$ cat src/rtl/nios_system_pkg.sv
// Shared types and default widths for the Nios system on-chip memory share.
package nios_system_pkg;

  localparam int DEFAULT_ADDR_W = 11;
  localparam int DEFAULT_DATA_W = 32;

  typedef enum logic {
    M0 = 1'b0,
    M1 = 1'b1
  } master_id_t;

  // One slot of the read-return pipeline: which master owns the returning word.
  typedef struct packed {
    logic       valid;
    master_id_t id;
  } read_tag_t;

endpackage

$ cat src/rtl/nios_system_rr_arbiter2.sv
// Two-requester round-robin arbiter: combinational grant, registered last-winner.
module nios_system_rr_arbiter2
  import nios_system_pkg::*;
(
  input  logic clk,
  input  logic reset,
  input  logic req0_i,
  input  logic req1_i,
  output logic gnt0_o,
  output logic gnt1_o
);

  master_id_t last_q, last_d;

  // Grant: a lone requester wins; on a tie the master that did not win last time wins.
  always_comb begin
    gnt0_o = ~reset & req0_i & (~req1_i | (last_q == M1));
    gnt1_o = ~reset & req1_i & (~req0_i | (last_q == M0));
    last_d = last_q;
    if (gnt0_o)      last_d = M0;
    else if (gnt1_o) last_d = M1;
  end

  // Last-winner pointer; reset to M1 so M0 takes the first tie.
  always_ff @(posedge clk) begin
    // NOTE: non-blocking assignment keeps every register sampling pre-edge values.
    if (reset) last_q <= M1;
    else       last_q <= last_d;
  end

endmodule

$ cat src/rtl/nios_system_onchip_memory_arbiter.sv
// Shares a single-port on-chip memory between two Avalon-MM masters with
// round-robin arbitration, per-master read-valid return and a contention counter.
module nios_system_onchip_memory_arbiter
  import nios_system_pkg::*;
#(
  parameter int ADDR_W       = DEFAULT_ADDR_W,
  parameter int DATA_W       = DEFAULT_DATA_W,
  parameter int READ_LATENCY = 1,
  parameter int CNT_W        = 16
) (
  input  logic                clk,
  input  logic                reset,

  input  logic [ADDR_W-1:0]   m0_address,
  input  logic [DATA_W/8-1:0] m0_byteenable,
  input  logic                m0_read,
  input  logic                m0_write,
  input  logic [DATA_W-1:0]   m0_writedata,
  output logic                m0_waitrequest,
  output logic [DATA_W-1:0]   m0_readdata,
  output logic                m0_readdatavalid,

  input  logic [ADDR_W-1:0]   m1_address,
  input  logic [DATA_W/8-1:0] m1_byteenable,
  input  logic                m1_read,
  input  logic                m1_write,
  input  logic [DATA_W-1:0]   m1_writedata,
  output logic                m1_waitrequest,
  output logic [DATA_W-1:0]   m1_readdata,
  output logic                m1_readdatavalid,

  output logic [ADDR_W-1:0]   mem_address,
  output logic [DATA_W/8-1:0] mem_byteenable,
  output logic [DATA_W-1:0]   mem_writedata,
  output logic                mem_chipselect,
  output logic                mem_write,
  output logic                mem_clken,
  input  logic [DATA_W-1:0]   mem_readdata,

  output logic [CNT_W-1:0]    contention_count
);

  logic m0_req, m1_req;
  logic gnt0, gnt1;
  logic accept_write, accept_read;

  read_tag_t tag_in;
  read_tag_t tag_q [READ_LATENCY];
  read_tag_t tag_tail;

  logic [CNT_W-1:0] cnt_q, cnt_d;

  assign m0_req = m0_read | m0_write;
  assign m1_req = m1_read | m1_write;

  nios_system_rr_arbiter2 u_arb (
    .clk    (clk),
    .reset  (reset),
    .req0_i (m0_req),
    .req1_i (m1_req),
    .gnt0_o (gnt0),
    .gnt1_o (gnt1)
  );

  assign m0_waitrequest = reset | (m0_req & ~gnt0);
  assign m1_waitrequest = reset | (m1_req & ~gnt1);

  // Winner's command onto the memory port; master 0's fields sit there when idle.
  always_comb begin
    // NOTE: every output gets a default first so no path leaves it unassigned (no latch).
    accept_write   = 1'b0;
    mem_address    = m0_address;
    mem_byteenable = m0_byteenable;
    mem_writedata  = m0_writedata;
    if (gnt1) begin
      accept_write   = m1_write;
      mem_address    = m1_address;
      mem_byteenable = m1_byteenable;
      mem_writedata  = m1_writedata;
    end else if (gnt0) begin
      accept_write   = m0_write;
    end
  end

  assign mem_chipselect = gnt0 | gnt1;
  assign mem_write      = accept_write;
  assign mem_clken      = ~reset;
  assign accept_read    = mem_chipselect & ~accept_write;

  // Tag entering the return pipeline for a read accepted this cycle.
  always_comb begin
    tag_in.valid = accept_read;
    tag_in.id    = gnt1 ? M1 : M0;
  end

  // Return pipeline matching the memory's read latency; reset drops in-flight reads.
  always_ff @(posedge clk) begin
    if (reset) begin
      for (int i = 0; i < READ_LATENCY; i++) tag_q[i] <= '0;
    end else begin
      tag_q[0] <= tag_in;
      for (int i = 1; i < READ_LATENCY; i++) tag_q[i] <= tag_q[i-1];
    end
  end

  // A tag surfacing during reset belongs to a discarded read, so it is masked.
  assign tag_tail         = tag_q[READ_LATENCY-1];
  assign m0_readdatavalid = ~reset & tag_tail.valid & (tag_tail.id == M0);
  assign m1_readdatavalid = ~reset & tag_tail.valid & (tag_tail.id == M1);
  assign m0_readdata      = mem_readdata;
  assign m1_readdata      = mem_readdata;

  // Saturating count of cycles in which both masters request.
  always_comb begin
    cnt_d = cnt_q;
    if (m0_req && m1_req && (cnt_q != {CNT_W{1'b1}})) cnt_d = cnt_q + CNT_W'(1);
  end

  // Contention counter register.
  always_ff @(posedge clk) begin
    if (reset) cnt_q <= '0;
    else       cnt_q <= cnt_d;
  end

  assign contention_count = cnt_q;

endmodule

$ cat config.mk
export PLATFORM = ihp-sg13g2
export DESIGN_NAME = nios_system_onchip_memory_arbiter
export DESIGN_NICKNAME = d
export VERILOG_FILES = /design/src/rtl/nios_system_pkg.sv /design/src/rtl/nios_system_rr_arbiter2.sv /design/src/rtl/nios_system_onchip_memory_arbiter.sv
export SDC_FILE = /design/constraint.sdc
export NUM_CORES = 1
export LEC_CHECK = 0
export ABC_AREA = 1
export BUFFER_PORTS_ARGS = -buffer_cell sg13g2_buf_2
export CAP_MARGIN = 5
export CORE_AREA = 20 20 125 128
export DETAILED_ROUTE_END_ITERATION = 6
export DIE_AREA = 0 0 145 148
export PLACE_DENSITY = 0.76
export RECOVER_POWER = 25
export SLEW_MARGIN = 20
export SYNTH_ARGS = -nofsm -noshare
export SYNTH_HDL_FRONTEND = slang
export SYNTH_SLANG_ARGS = --single-unit
$ cat constraint.sdc
create_clock -name clk -period 1.52 [get_ports clk]
set_input_delay 0.228 -clock clk [delete_from_list [all_inputs] [get_ports clk]]
set_output_delay 0.228 -clock clk [all_outputs]
set_load 0.01 [all_outputs]
Yosys cells after proc, flatten, opt, wreduce, memory -nomap -nowiden
Memories as Yosys holds them, arrays and structs flattened.
Cells that the tools add are included.
{ "totals": {"mem_bits_rw": 2, "output_inout_bits": 134, "elab_cells": 47, "ff_bits": 17, "n_memories": 1, "inputBits": 132} }
{ "memory_table": {"columns": ["name", "depth", "word_bits", "rd", "rd_clocked_by_memory_dff", "wr", "line", "rtl"], "rows": [
  ["tag_q", 1, 2, 1, 0, 1, "nios_system_onchip_memory_arbiter.sv:48", "read_tag_t tag_q [READ_LATENCY];"]
]} }
{ "op_classes": {"n_bitwise": 25, "addsub": 1, "n_mux": 13, "n_reduce_logical": 4, "n_eq_ne": 1} }
{ "op_table": {"columns": ["op", "n"], "rows": [
  ["two-way mux 32 bit", 1],
  ["adder 16 x 1 -> 16 bit (second input constant)", 1],
  ["!= test 16 bit (second input constant)", 1],
  ["two-way mux 11 bit", 1],
  ["bitwise AND 1 bit", 10],
  ["two-way mux 1 bit", 9],
  ["NOT 1 bit", 8],
  ["OR 1 bit", 7],
  ["two-way mux 4 bit", 1],
  ["logical AND 1 bit", 2],
  ["two-way mux 2 bit", 1],
  ["nonzero test 2 bit", 1],
  ["OR reduction 2 bit", 1]
]} }

Depth between registers and ports, before layout
Gate-level depths: netlist of run 1.
{ "depth": {"ltp_word": 9, "depth_mapped": 12, "depth_no_buf": 11} }

Cells and area by module
Synthesis of run 1 repeated with hierarchy kept, for this count alone.
{ "hier_totals": {"hier_cells": 259, "area_unflattened_um2": 3436.5} }
{ "by_module_without_submodules": {"columns": ["module", "n_inst", "area_per_inst_um2", "cells_per_inst", "seq_area_each_um2"], "rows": [
  ["nios_system_onchip_memory_arbiter", 1, 3275.0, 247, 881.8],
  ["nios_system_rr_arbiter2", 1, 161.5, 12, 49.0]
]} }

Worst setup path before layout of run 1
OpenSTA, ideal clock, no wires.
{ "synth_path": {"kind": "register to register", "from": "register cnt_q[1], in the netlist contention_count[1]", "to": "register cnt_q[9], in the netlist contention_count[9]", "t_arrival_ps": 1547, "slack_ps": -146, "path_buffers": 1, "t_required_ps": 1401, "path_stages_with_launch": 13, "period_less_slack_ps": 1666, "setup_ps": 119, "cell_sequence": "dfrbpq_1 -> nand2_2 -> nor3_2 -> nand4_1 -> nor3_2 -> nand4_1 -> nor3_2 -> nand3_1 -> buf_4 -> nand2_2 -> inv_4 -> nor2_1 -> nor2_1"} }
{ "synth_between": {"elab_chain_len": 2, "elab_cells_between_ends": 3, "classes_between": "add/sub: 1; eq/ne: 1; reduce/logical: 1"} }
{ "synth_lines": {"columns": ["item", "line", "rtl"], "rows": [
  ["start: declaration", "nios_system_onchip_memory_arbiter.sv:51", "logic [CNT_W-1:0] cnt_q, cnt_d;"],
  ["start signal: assignment", "nios_system_onchip_memory_arbiter.sv:122", "else cnt_q <= cnt_d;"],
  ["parallel branches: the longest is 2 deep, another holds adder 16 x 1 -> 16 bit", null, null]
]} }
Several ways; the timed one is not identified.
A chain may end at the register's enable or synchronous reset.

Worst setup path after layout of run 1
{ "layout_path": {"from": "register cnt_q[3], in the netlist contention_count[3]", "to": "register cnt_q[12], in the netlist contention_count[12]"} }
Same word-level chain as after synthesis.

==> results.sh, run 1 <==
export IMPL_nWellTaps=0
export IMPL_fin_crit_sh_pct=100
export IMPL_maxCapViolCount=0
export IMPL_fin_util_pct=46.8
export IMPL_cts_root_buf="buf_4"
export IMPL_cts_sinks=19
export IMPL_ys_types=26
export IMPL_path_max_fanout=5
export IMPL_ir_drop_mv=2.35
export IMPL_rsz0062_at_grt="yes"
export IMPL_tns_ns=-0.00399
export IMPL_first_pass_iters=4
export IMPL_num_fill_cells=653
export IMPL_slew_violations=0
export IMPL_p_clk_share_pct=17.8
export IMPL_hp_start="m0_write"
export IMPL_antenna_left=0
export IMPL_gp_congestion=0.664
export IMPL_hold_ws_ns=0.265
export IMPL_finalHoldViolations=0
export IMPL_dieWidth_um=145
export IMPL_vias_per_cell=5.11
export IMPL_min_delay_path_depth=3
export IMPL_p_sw_mw=0.335
export IMPL_status="complete, but fails checks"
export IMPL_clock_latency_ns=0.19
export IMPL_syn_inst=259
export IMPL_timing_rr_start="contention_count[3]$_SDFFE_PP0P_"
export IMPL_cts_buffers=5
export IMPL_powerDensity_nw_per_um2=287
export IMPL_route_metal4_wl_um=315
export IMPL_htreeDepth=2
export IMPL_layout_setup_ws_ns=-0.00399
export IMPL_fin_nets=553
export IMPL_postLayoutCellArea_sq_um=5000
export IMPL_cts_hold_buffers_added=0
export IMPL_fin_skew_ns=0.00362
export IMPL_timing_rr_end="contention_count[12]$_SDFFE_PP0P_"
export IMPL_arrival_ns=1.59
export IMPL_r2r_slack_ns=-0.004
export IMPL_finalCriticalPeriod_ns=1.52
export IMPL_cts_tree="done"
export IMPL_postPlaceCellArea_sq_um=4710
export IMPL_yosysWarnings=1
export IMPL_min_to="tag_q[0][1]$_SDFF_PP0_"
export IMPL_drt_metal2_wl_mm=5.76
export IMPL_cellLeakagePower_nw=389
export IMPL_cp_start_kind="register"
export IMPL_yosys_cell_count_top_type="buf_1"
export IMPL_route_detailed_drc=0
export IMPL_dp_hpwl_mm=10.2
export IMPL_drv_fanout=0
export IMPL_area_growth_pct=47.1
export IMPL_worstHoldPathType="input pin to register"
export IMPL_coreArea_sq_um=10700
export IMPL_violations="negative setup slack"
export IMPL_clkTransAtPathRegs_ns=0.04
export IMPL_vias=2157
export IMPL_p_sw_share_pct=23.3
export IMPL_setup_violations=1
export IMPL_grt_pass1_wl_mm=16.8
export IMPL_io_pins=266
export IMPL_reg2reg_depth=12
export IMPL_die_area_sq_um=21500
export IMPL_wl_per_cell_um=28.0
export IMPL_p_comb_share_pct=31.7
export IMPL_synth_area_sq_um=3400
export IMPL_antenna_found_initial=0
export IMPL_dr_wl_metal3_mm=5.73
export IMPL_grt_overflow=0
export IMPL_netlist_area_leader_share_pct=27.4
export IMPL_detail_route_wirelength_mm=11.8
export IMPL_tightest_slew_ns=0.167
export IMPL_yosysTopAreaCell="dfrbpq_1"
export IMPL_synth_flop_cell="dfrbpq_1"
export IMPL_initial_core_util_pct=31.8
export IMPL_seq_power_share_pct=50.4
export IMPL_die_h_um=148
export IMPL_antennaDiodeCount=0
export IMPL_worstSetupPathType="register to register"
export IMPL_yosys_top_cells_area="dfrbpq_1 27%, mux2_1 25%, buf_1 15%"
export IMPL_syn_area_per_cell_sq_um=13.1
export IMPL_pre_cts_slack_ns=-0.0334
export IMPL_yosys_top_cells_count="72 x buf_1, 47 x mux2_1, 22 x nor2_1"
export IMPL_rows=27
export IMPL_yosysSeqAreaShare_pct=27.4
export IMPL_synth_seq_cells=19
export IMPL_drt_iter0_markers=82
export IMPL_fmax_ghz=0.656
export IMPL_grt_max_degree=9
export IMPL_end_kind="register"
export IMPL_slew_headroom_pct=93.3
export IMPL_p_int_mw=1.10
export IMPL_groute_usage_overall_pct=7.23
export IMPL_cts_buffer_depth=2
export IMPL_grt_pass1_vias=2266
export IMPL_port_buffers=169
export IMPL_final_layout_size_suffix_gt1_share_pct=48.6
export IMPL_critPathRequiredTime_ns=1.58
==> cells by family after synthesis <==
group,count (synthesis),share of synthesized area (%)
buffers and inverters,90,19.3
and+or+nand+nor,75,18.9
muxes,47,25.1
DFF,19,27.4
AOI/OAI and AO/OA,16,4.43
xor gates and xnor gates,11,4.70
other,1,0.213
==> worst max path at each step <==
stage	endpoint	startpoint
finish	contention_count[12]$_SDFFE_PP0P_	contention_count[3]$_SDFFE_PP0P_
global route	contention_count[3]$_SDFFE_PP0P_	contention_count[2]$_SDFFE_PP0P_
CTS	contention_count[4]$_SDFFE_PP0P_	contention_count[2]$_SDFFE_PP0P_
detailed placement	contention_count[4]$_SDFFE_PP0P_	contention_count[0]$_SDFFE_PP0P_
global placement	contention_count[3]$_SDFFE_PP0P_	contention_count[1]$_SDFFE_PP0P_
floorplan	contention_count[9]$_SDFFE_PP0P_	contention_count[1]$_SDFFE_PP0P_
==> cells in the final DEF (no fill, tap or decap) <==
cell | Yosys | final
a21o_1 | 1 | 1
a21oi_1 | 10 | 8
a21oi_2 | 0 | 2
a22oi_1 | 1 | 1
and2_1 | 1 | 1
and3_1 | 1 | 1
buf_1 | 72 | 32
buf_2 | 0 | 177
buf_4 | 1 | 6
buf_8 | 1 | 3
dfrbpq_1 | 19 | 15
dfrbpq_2 | 0 | 4
inv_1 | 14 | 15
inv_4 | 1 | 2
mux2_1 | 47 | 47
nand2_1 | 20 | 18
nand2_2 | 2 | 4
nand2b_1 | 2 | 2
nand3_1 | 16 | 16
nand4_1 | 2 | 2
nor2_1 | 22 | 22
nor2_2 | 4 | 4
nor2b_1 | 1 | 1
nor3_1 | 1 | 1
nor3_2 | 3 | 3
o21ai_1 | 4 | 4
tiehi | 1 | 19
xnor2_1 | 11 | 11
==> area by class of cell <==
cell class / instances / area [sq um] / share of cell area [%]
Clock inverter: 1 / 5.44 / 0.109
Timing Repair Buffer: 211 / 1910 / 38.2
Multi-Input combinational cell: 149 / 1830 / 36.5
Inverter: 16 / 98.0 / 1.96
Sequential cell: 19 / 938 / 18.8
Clock buffer: 7 / 87.1 / 1.74
Tie cell: 19 / 138 / 2.76
==> per-stage QoR <==
stage,power (mW),std cells
global placement,1.16,398
floorplan,0.994,277
finish,1.44,422
detailed placement,1.17,398
global route,1.51,422
CTS,1.44,413
==> layer usage <==
layer	GRT usage [%]	share of wire [%]	vias to the layer above
Metal1	-	-	1102
Metal2	16.4	49	982
Metal3	12.5	48	71
Metal4	0.505	2.7	2
Metal5	0	0.12	-
==> repair_timing <==
action,in CTS,in global routing
setup buffers,7,9
endpoints found under the setup margin,10,53
resized for setup,1,14
pin swaps,1,4
==> power by group through the flow <==
stage	registers (mW)	logic, mW	clock network (mW)
after global routing	0.726	0.492	0.288
after CTS	0.724	0.446	0.267
after floorplan	0.736	0.258	0
after global placement	0.734	0.427	0
after detailed placement	0.736	0.435	0
final	0.724	0.456	0.256
==> registers in the layout (all words and copies together) (netlist names) <==
register	count
u_arb.last_q	1
tag_q	2
contention_count	16
==> critical path, cell delays in order (launching register included) <==
cell	delay [ns]
dfrbpq_2	0.19
inv_1	0.05
nor3_2	0.11
nand4_1	0.17
nor3_2	0.13
nand4_1	0.16
nor3_2	0.10
nand3_1	0.10
buf_2	0.10
nand2_2	0.07
buf_2	0.11
nand2_2	0.05
a21oi_2	0.06
No activity file was read; power rests on OpenSTA's default activity.
==> run 2: changes to the inputs <==
--- a/config.mk
+++ b/config.mk
@@ -7,13 +7,13 @@
 export LEC_CHECK = 0
 export ABC_AREA = 1
 export BUFFER_PORTS_ARGS = -buffer_cell sg13g2_buf_2
-export CAP_MARGIN = 5
 export CORE_AREA = 20 20 125 128
 export DETAILED_ROUTE_END_ITERATION = 6
 export DIE_AREA = 0 0 145 148
-export PLACE_DENSITY = 0.76
+export PLACE_DENSITY = 0.77
 export RECOVER_POWER = 25
 export SLEW_MARGIN = 20
 export SYNTH_ARGS = -nofsm -noshare
 export SYNTH_HDL_FRONTEND = slang
+export SYNTH_HIERARCHICAL = 1
 export SYNTH_SLANG_ARGS = --single-unit
==> results.sh, run 2 <==
export IMPL_yosys_top_cells_area="dfrbpq_1 27%, mux2_1 25%, buf_1 15%"
export IMPL_vias=2052
export IMPL_grt_pass1_vias=2101
export IMPL_worstHoldPathType="input pin to register"
export IMPL_final_layout_size_suffix_gt1_share_pct=51.2
export IMPL_die_area_sq_um=21500
export IMPL_drv_fanout=0
export IMPL_rows=27
export IMPL_gp_congestion=0.637
export IMPL_p_sw_share_pct=22.4
export IMPL_yosysWarnings=4
export IMPL_yosysTopAreaCell="dfrbpq_1"
export IMPL_slew_headroom_pct=90.3
export IMPL_cts_tree="done"
export IMPL_wl_per_cell_um=29.7
export IMPL_coreArea_sq_um=10700
export IMPL_largest_register_ffs=16
export IMPL_p_comb_share_pct=30.2
export IMPL_reg2reg_depth=11
export IMPL_grt_pass1_wl_mm=17.0
export IMPL_grt_overflow=0
export IMPL_drt_metal2_wl_mm=6.95
export IMPL_critical_path_depth=11
export IMPL_yosys_top_cells_count="70 x buf_1, 48 x mux2_1, 19 x dfrbpq_1, 19 x nand2_1, 18 x inv_1"
export IMPL_dr_wl_metal3_mm=4.79
export IMPL_ir_drop_mv=7.10
export IMPL_initial_core_util_pct=32.2
export IMPL_nWellTaps=0
export IMPL_fmax_ghz=0.701
export IMPL_cellLeakagePower_nw=390
export IMPL_synth_seq_cells=19
export IMPL_worstSetupPathType="register to register"
export IMPL_seq_power_share_pct=51.8
export IMPL_synth_flop_cell="dfrbpq_1"
export IMPL_status="completed"
export IMPL_layout_common_cells="172 x buf_2, 48 x mux2_1, 21 x buf_1"
export IMPL_rsz0062_at_grt="yes"
export IMPL_vias_per_cell=5.05
export IMPL_cts_buffers=5
export IMPL_timing_rr_end="contention_count[14]$_SDFFE_PP0P_"
export IMPL_path_max_fanout=3
export IMPL_crit_path_frequent_cell="nor3_2"
export IMPL_p_total_mw=1.34
export IMPL_first_pass_iters=4
export IMPL_postLayoutCellArea_sq_um=4880
export IMPL_fin_crit_sh_pct=93.8
export IMPL_slowest_delay_ns=0.19
export IMPL_postPlaceCellArea_sq_um=4720
export IMPL_fin_skew_ns=0.00601
export IMPL_powerDensity_nw_per_um2=275
export IMPL_critical_path_buf_inv_count=1
export IMPL_yosys_cell_count_top_type="buf_1"
export IMPL_netlist_area_leader_share_pct=27.1
export IMPL_fin_nets=539
export IMPL_crit_path_start="contention_count[0]$_SDFFE_PP0P_"
export IMPL_critPathTopFamily="simple AND/OR/NAND/NOR gates"
export IMPL_syn_inst=259
export IMPL_min_delay_path_depth=2
export IMPL_cts_buffer_depth=2
export IMPL_dieWidth_um=145
export IMPL_yosysSeqAreaShare_pct=27.1
export IMPL_p_int_mw=1.04
export IMPL_fin_util_pct=45.7
export IMPL_maxCapViolCount=0
export IMPL_die_h_um=148
export IMPL_port_buffers=169
export IMPL_grt_max_degree=9
export IMPL_ys_types=25
export IMPL_setup_violations=0
export IMPL_path_cells="nand2_2, nor3_2, nand4_1, nor3_2, nand3_1, nor3_2, buf_1, nand3_1, nand2b_2, nor2_2, nor2b_1"
export IMPL_antennaDiodeCount=0
export IMPL_route_detailed_drc=0
export IMPL_synth_area_sq_um=3440
export IMPL_cp_slowest_cell="dfrbpq_1"
export IMPL_syn_area_per_cell_sq_um=13.3
export IMPL_htreeDepth=2
export IMPL_clkTransAtPathRegs_ns=0.04
export IMPL_timing_rr_start="contention_count[0]$_SDFFE_PP0P_"
export IMPL_p_sw_mw=0.301
export IMPL_mostFrequentLayoutCell="buf_2"
export IMPL_critPathRequiredTime_ns=1.59
export IMPL_cp_start_kind="register"
export IMPL_groute_usage_overall_pct=7.40
export IMPL_area_growth_pct=42.1
export IMPL_cts_root_buf="buf_4"
export IMPL_cp_endpoint="contention_count[14]$_SDFFE_PP0P_"
export IMPL_slew_violations=0
export IMPL_io_pins=266
export IMPL_clock_latency_ns=0.19
export IMPL_tns_ns=0
export IMPL_finalCriticalPeriod_ns=1.43
export IMPL_tightest_slew_ns=0.242
export IMPL_r2r_slack_ns=0.09
export IMPL_antenna_left=0
export IMPL_route_metal4_wl_um=324
export IMPL_detail_route_wirelength_mm=12.1
export IMPL_finalHoldViolations=0
export IMPL_p_clk_share_pct=17.9
export IMPL_arrival_ns=1.50
export IMPL_cts_hold_buffers_added=0
export IMPL_dp_hpwl_mm=10.9
export IMPL_end_kind="register"
export IMPL_antenna_found_initial=0
export IMPL_drt_iter0_markers=105
export IMPL_cts_sinks=19
[run 2: cell types whose count changed in the layout (fill, tap and decap cells not counted), moves of 4 or more]
cell	delta
a21oi_1	+5
buf_2	-5
nor3_1	+5
buf_1	-11
nand2_2	+4
xnor2_1	-6
nor2_1	-11
[run 2: timing repair]
action                                  CTS  global route
setup buffers                             0             3
resized for setup                         0            12
endpoints found under the hold margin     0             0
endpoints found under the setup margin    0            34
[run 2: metrics by stage]
stage | hold slack, ns | std cells | worst slack [ns]
after floorplan | 0.301 | 276 | 0.0367
after global placement | 0.306 | 397 | 0.0738
after detailed placement | 0.315 | 397 | 0.0464
after CTS | 0.228 | 403 | 0.0339
after global routing | 0.233 | 406 | -0.0500
final | 0.227 | 406 | 0.0939
[run 2: cell families after synthesis]
logic type                Yosys count  share of synthesized area, %
AOI/OAI and AO/OA                  19                          5.49
xor gates and xnor gates            5                          2.11
buffers and inverters              96                          21.5
DFF                                19                          27.1
muxes                              48                          25.3
other                               2                         0.422
and+or+nand+nor                    70                          18.1
[run 2: worst min path at each step]
stage | startpoint | endpoint | slack [ns]
2_1_floorplan | contention_count[3]$_SDFFE_PP0P_ | contention_count[3]$_SDFFE_PP0P_ | 0.30
3_3_place_gp | contention_count[12]$_SDFFE_PP0P_ | contention_count[12]$_SDFFE_PP0P_ | 0.31
3_5_place_dp | contention_count[13]$_SDFFE_PP0P_ | contention_count[13]$_SDFFE_PP0P_ | 0.31
4_1_cts | reset | tag_q[0][1]$_SDFF_PP0_ | 0.23
5_1_grt | reset | tag_q[0][0]$_SDFF_PP0_ | 0.23
6_report | reset | tag_q[0][0]$_SDFF_PP0_ | 0.23
[run 2: worst reg2reg max path: cells and delay by family (launching register included)]
kind	cells	stage delay (ns)
simple gates	10	1.02
flops	1	0.19
buf+inv	1	0.10
[run 2: per-layer routing]
metal / part of all wire (%) / vias up / global-route usage [%]
Metal1: - / 1070 / -
Metal2: 58 / 925 / 19.6
Metal3: 40 / 55 / 10.7
Metal4: 2.7 / 2 / 0.593
Metal5: 0.0083 / - / 0
[run 2: power by group through the flow]
stage                     clock, mW  sequential (mW)  combinational (mW)
final                         0.241            0.697               0.406
after CTS                     0.248            0.695               0.408
after global routing          0.271            0.697               0.438
after global placement            0            0.703               0.397
after detailed placement          0            0.704               0.406
after floorplan                   0            0.707               0.241
[run 2: area by class of cell]
class | instances | area [sq um]
clock buffers | 5 | 72.6
clock inverters | 1 | 5.44
fillers | 684 | 5800
inverters | 21 | 129
multi-input cells | 142 | 1780
flip-flops and latches | 19 | 934
tie cells | 19 | 138
repair buffers | 199 | 1830
==> run 3: changes to the inputs <==
==> constraint.sdc (replaced) <==
create_clock -name clk -period 1.52 [get_ports clk]
set_input_delay 0.304 -clock clk [delete_from_list [all_inputs] [get_ports clk]]
set_output_delay 0.304 -clock clk [all_outputs]
set_load 0.01 [all_outputs]
==> results.sh, run 3 (same netlist as run 2, synthesis figures left out) <==
export IMPL_powerDensity_nw_per_um2=273
export IMPL_grt_max_degree=9
export IMPL_cts_hold_buffers_added=0
export IMPL_path_cells="inv_1, nor3_2, nand4_1, nor3_2, nand3_1, nor3_2, nand3_1, buf_4, buf_1, nand3_1, nand2_1, nor2_1"
export IMPL_rows=27
export IMPL_finalHoldViolations=0
export IMPL_grt_overflow=0
export IMPL_timing_rr_start="contention_count[3]$_SDFFE_PP0P_"
export IMPL_die_area_sq_um=21500
export IMPL_fin_crit_sh_pct=96.4
export IMPL_cts_root_buf="buf_4"
export IMPL_critical_path_buf_inv_count=3
export IMPL_hold_ws_ns=0.328
export IMPL_wl_per_cell_um=29.6
export IMPL_cts_buffer_depth=2
export IMPL_tightest_slew_ns=0.226
export IMPL_mostFrequentLayoutCell="buf_2"
export IMPL_vias=2180
export IMPL_port_buffers=169
export IMPL_critPathTopFamily="simple AND/OR/NAND/NOR gates"
export IMPL_postPlaceCellArea_sq_um=4790
export IMPL_slew_headroom_pct=91.0
export IMPL_slowest_delay_ns=0.19
export IMPL_dr_wl_metal3_mm=4.82
export IMPL_first_pass_iters=4
export IMPL_initial_core_util_pct=32.2
export IMPL_dieWidth_um=145
export IMPL_groute_usage_overall_pct=7.49
export IMPL_coreArea_sq_um=10700
export IMPL_grt_pass1_wl_mm=17.2
export IMPL_clock_latency_ns=0.18
export IMPL_cp_start_kind="register"
export IMPL_nWellTaps=0
export IMPL_drv_fanout=0
export IMPL_io_pins=266
export IMPL_antennaDiodeCount=0
export IMPL_die_h_um=148
export IMPL_setup_violations=0
export IMPL_cts_tree="done"
export IMPL_layout_common_cells="172 x buf_2, 48 x mux2_1, 30 x buf_1"
export IMPL_layout_setup_ws_ns=0.0545
export IMPL_fin_nets=550
export IMPL_crit_path_start="contention_count[3]$_SDFFE_PP0P_"
export IMPL_grt_pass1_vias=2117
export IMPL_route_metal4_wl_um=261
export IMPL_gp_congestion=0.637
export IMPL_drt_metal2_wl_mm=7.26
export IMPL_route_detailed_drc=0
export IMPL_hp_start="contention_count[12]$_SDFFE_PP0P_"
export IMPL_fin_skew_ns=0.00493
export IMPL_num_fill_cells=681
export IMPL_antenna_found_initial=0
export IMPL_path_max_fanout=5
export IMPL_rsz0062_at_grt="yes"
export IMPL_worstHoldPathType="register to register"
export IMPL_vias_per_cell=5.23
export IMPL_postLayoutCellArea_sq_um=4990
export IMPL_maxCapViolCount=0
export IMPL_status="completed"
export IMPL_cp_slowest_cell="dfrbpq_1"
export IMPL_dp_hpwl_mm=11.1
export IMPL_end_kind="register"
export IMPL_area_growth_pct=45.2
export IMPL_worstSetupPathType="register to register"
export IMPL_cellLeakagePower_nw=382
export IMPL_largest_register_ffs=16
export IMPL_final_layout_size_suffix_gt1_share_pct=50.1
export IMPL_p_total_mw=1.36
export IMPL_htreeDepth=2
export IMPL_cts_sinks=19
export IMPL_pre_cts_slack_ns=-0.0324
export IMPL_ir_drop_mv=3.03
export IMPL_slew_violations=0
export IMPL_critPathRequiredTime_ns=1.59
export IMPL_drt_iter0_markers=67
export IMPL_fmax_ghz=0.682
export IMPL_cts_buffers=5
export IMPL_antenna_left=0
export IMPL_finalCriticalPeriod_ns=1.47
export IMPL_clkTransAtPathRegs_ns=0.04
export IMPL_detail_route_wirelength_mm=12.3
export IMPL_arrival_ns=1.53
run 3: metal layers:
metal / share of wire (%) / vias to the layer above / global-route usage [%]
Metal1: - / 1096 / -
Metal2: 59 / 1015 / 20.3
Metal3: 39 / 67 / 10.5
Metal4: 2.1 / 2 / 0.505
Metal5: 0.0081 / - / 0
run 3: timing repair:
action,4_1_cts,5_1_grt
setup buffers,1,6
setup endpoints to repair,10,48
pin swaps,1,1
gates resized for setup,2,13
run 3: through the flow:
step                      utilization (%)   TNS (ns)  std cells
after floorplan                         -          0        276
after global placement               44.9  -0.000983        404
after detailed placement             44.9    -0.0867        404
after CTS                            45.8          0        411
after global routing                 46.7     -0.329        417
final                                46.7          0        417
run 3: where the power goes:
part | total, mW | switching (mW) | internal, mW
registers | 0.697 | 0.00637 | 0.690
logic | 0.429 | 0.185 | 0.244
clock network | 0.237 | 0.114 | 0.123
run 3: worst paths after layout:
check | slack (ns) | cells after the start | to
setup / recovery | 0.05 | 12 | contention_count[0]$_SDFFE_PP0P_
hold / removal | 0.33 | 2 | contention_count[12]$_SDFFE_PP0P_
setup reg to reg | 0.05 | 12 | contention_count[0]$_SDFFE_PP0P_
hold reg to reg | 0.33 | 2 | contention_count[12]$_SDFFE_PP0P_
run 3: area by class of cell:
cell class              instances  area (sq um)  area share [%]
multi-input cells             142          1770            35.6
repair buffers                210          1940            38.9
flip-flops and latches         19           933            18.7
inverters                      21           129            2.58
tie cells                      19           138            2.76
clock buffers                   5          72.6            1.45
clock inverters                 1          5.44           0.109
run 3: worst register-to-register path, delay by kind of cell, from the launching register on:
family,cells,stage delay (ns)
and+or+nand+nor,9,0.90
buffers and inverters,3,0.27
DFF,1,0.19
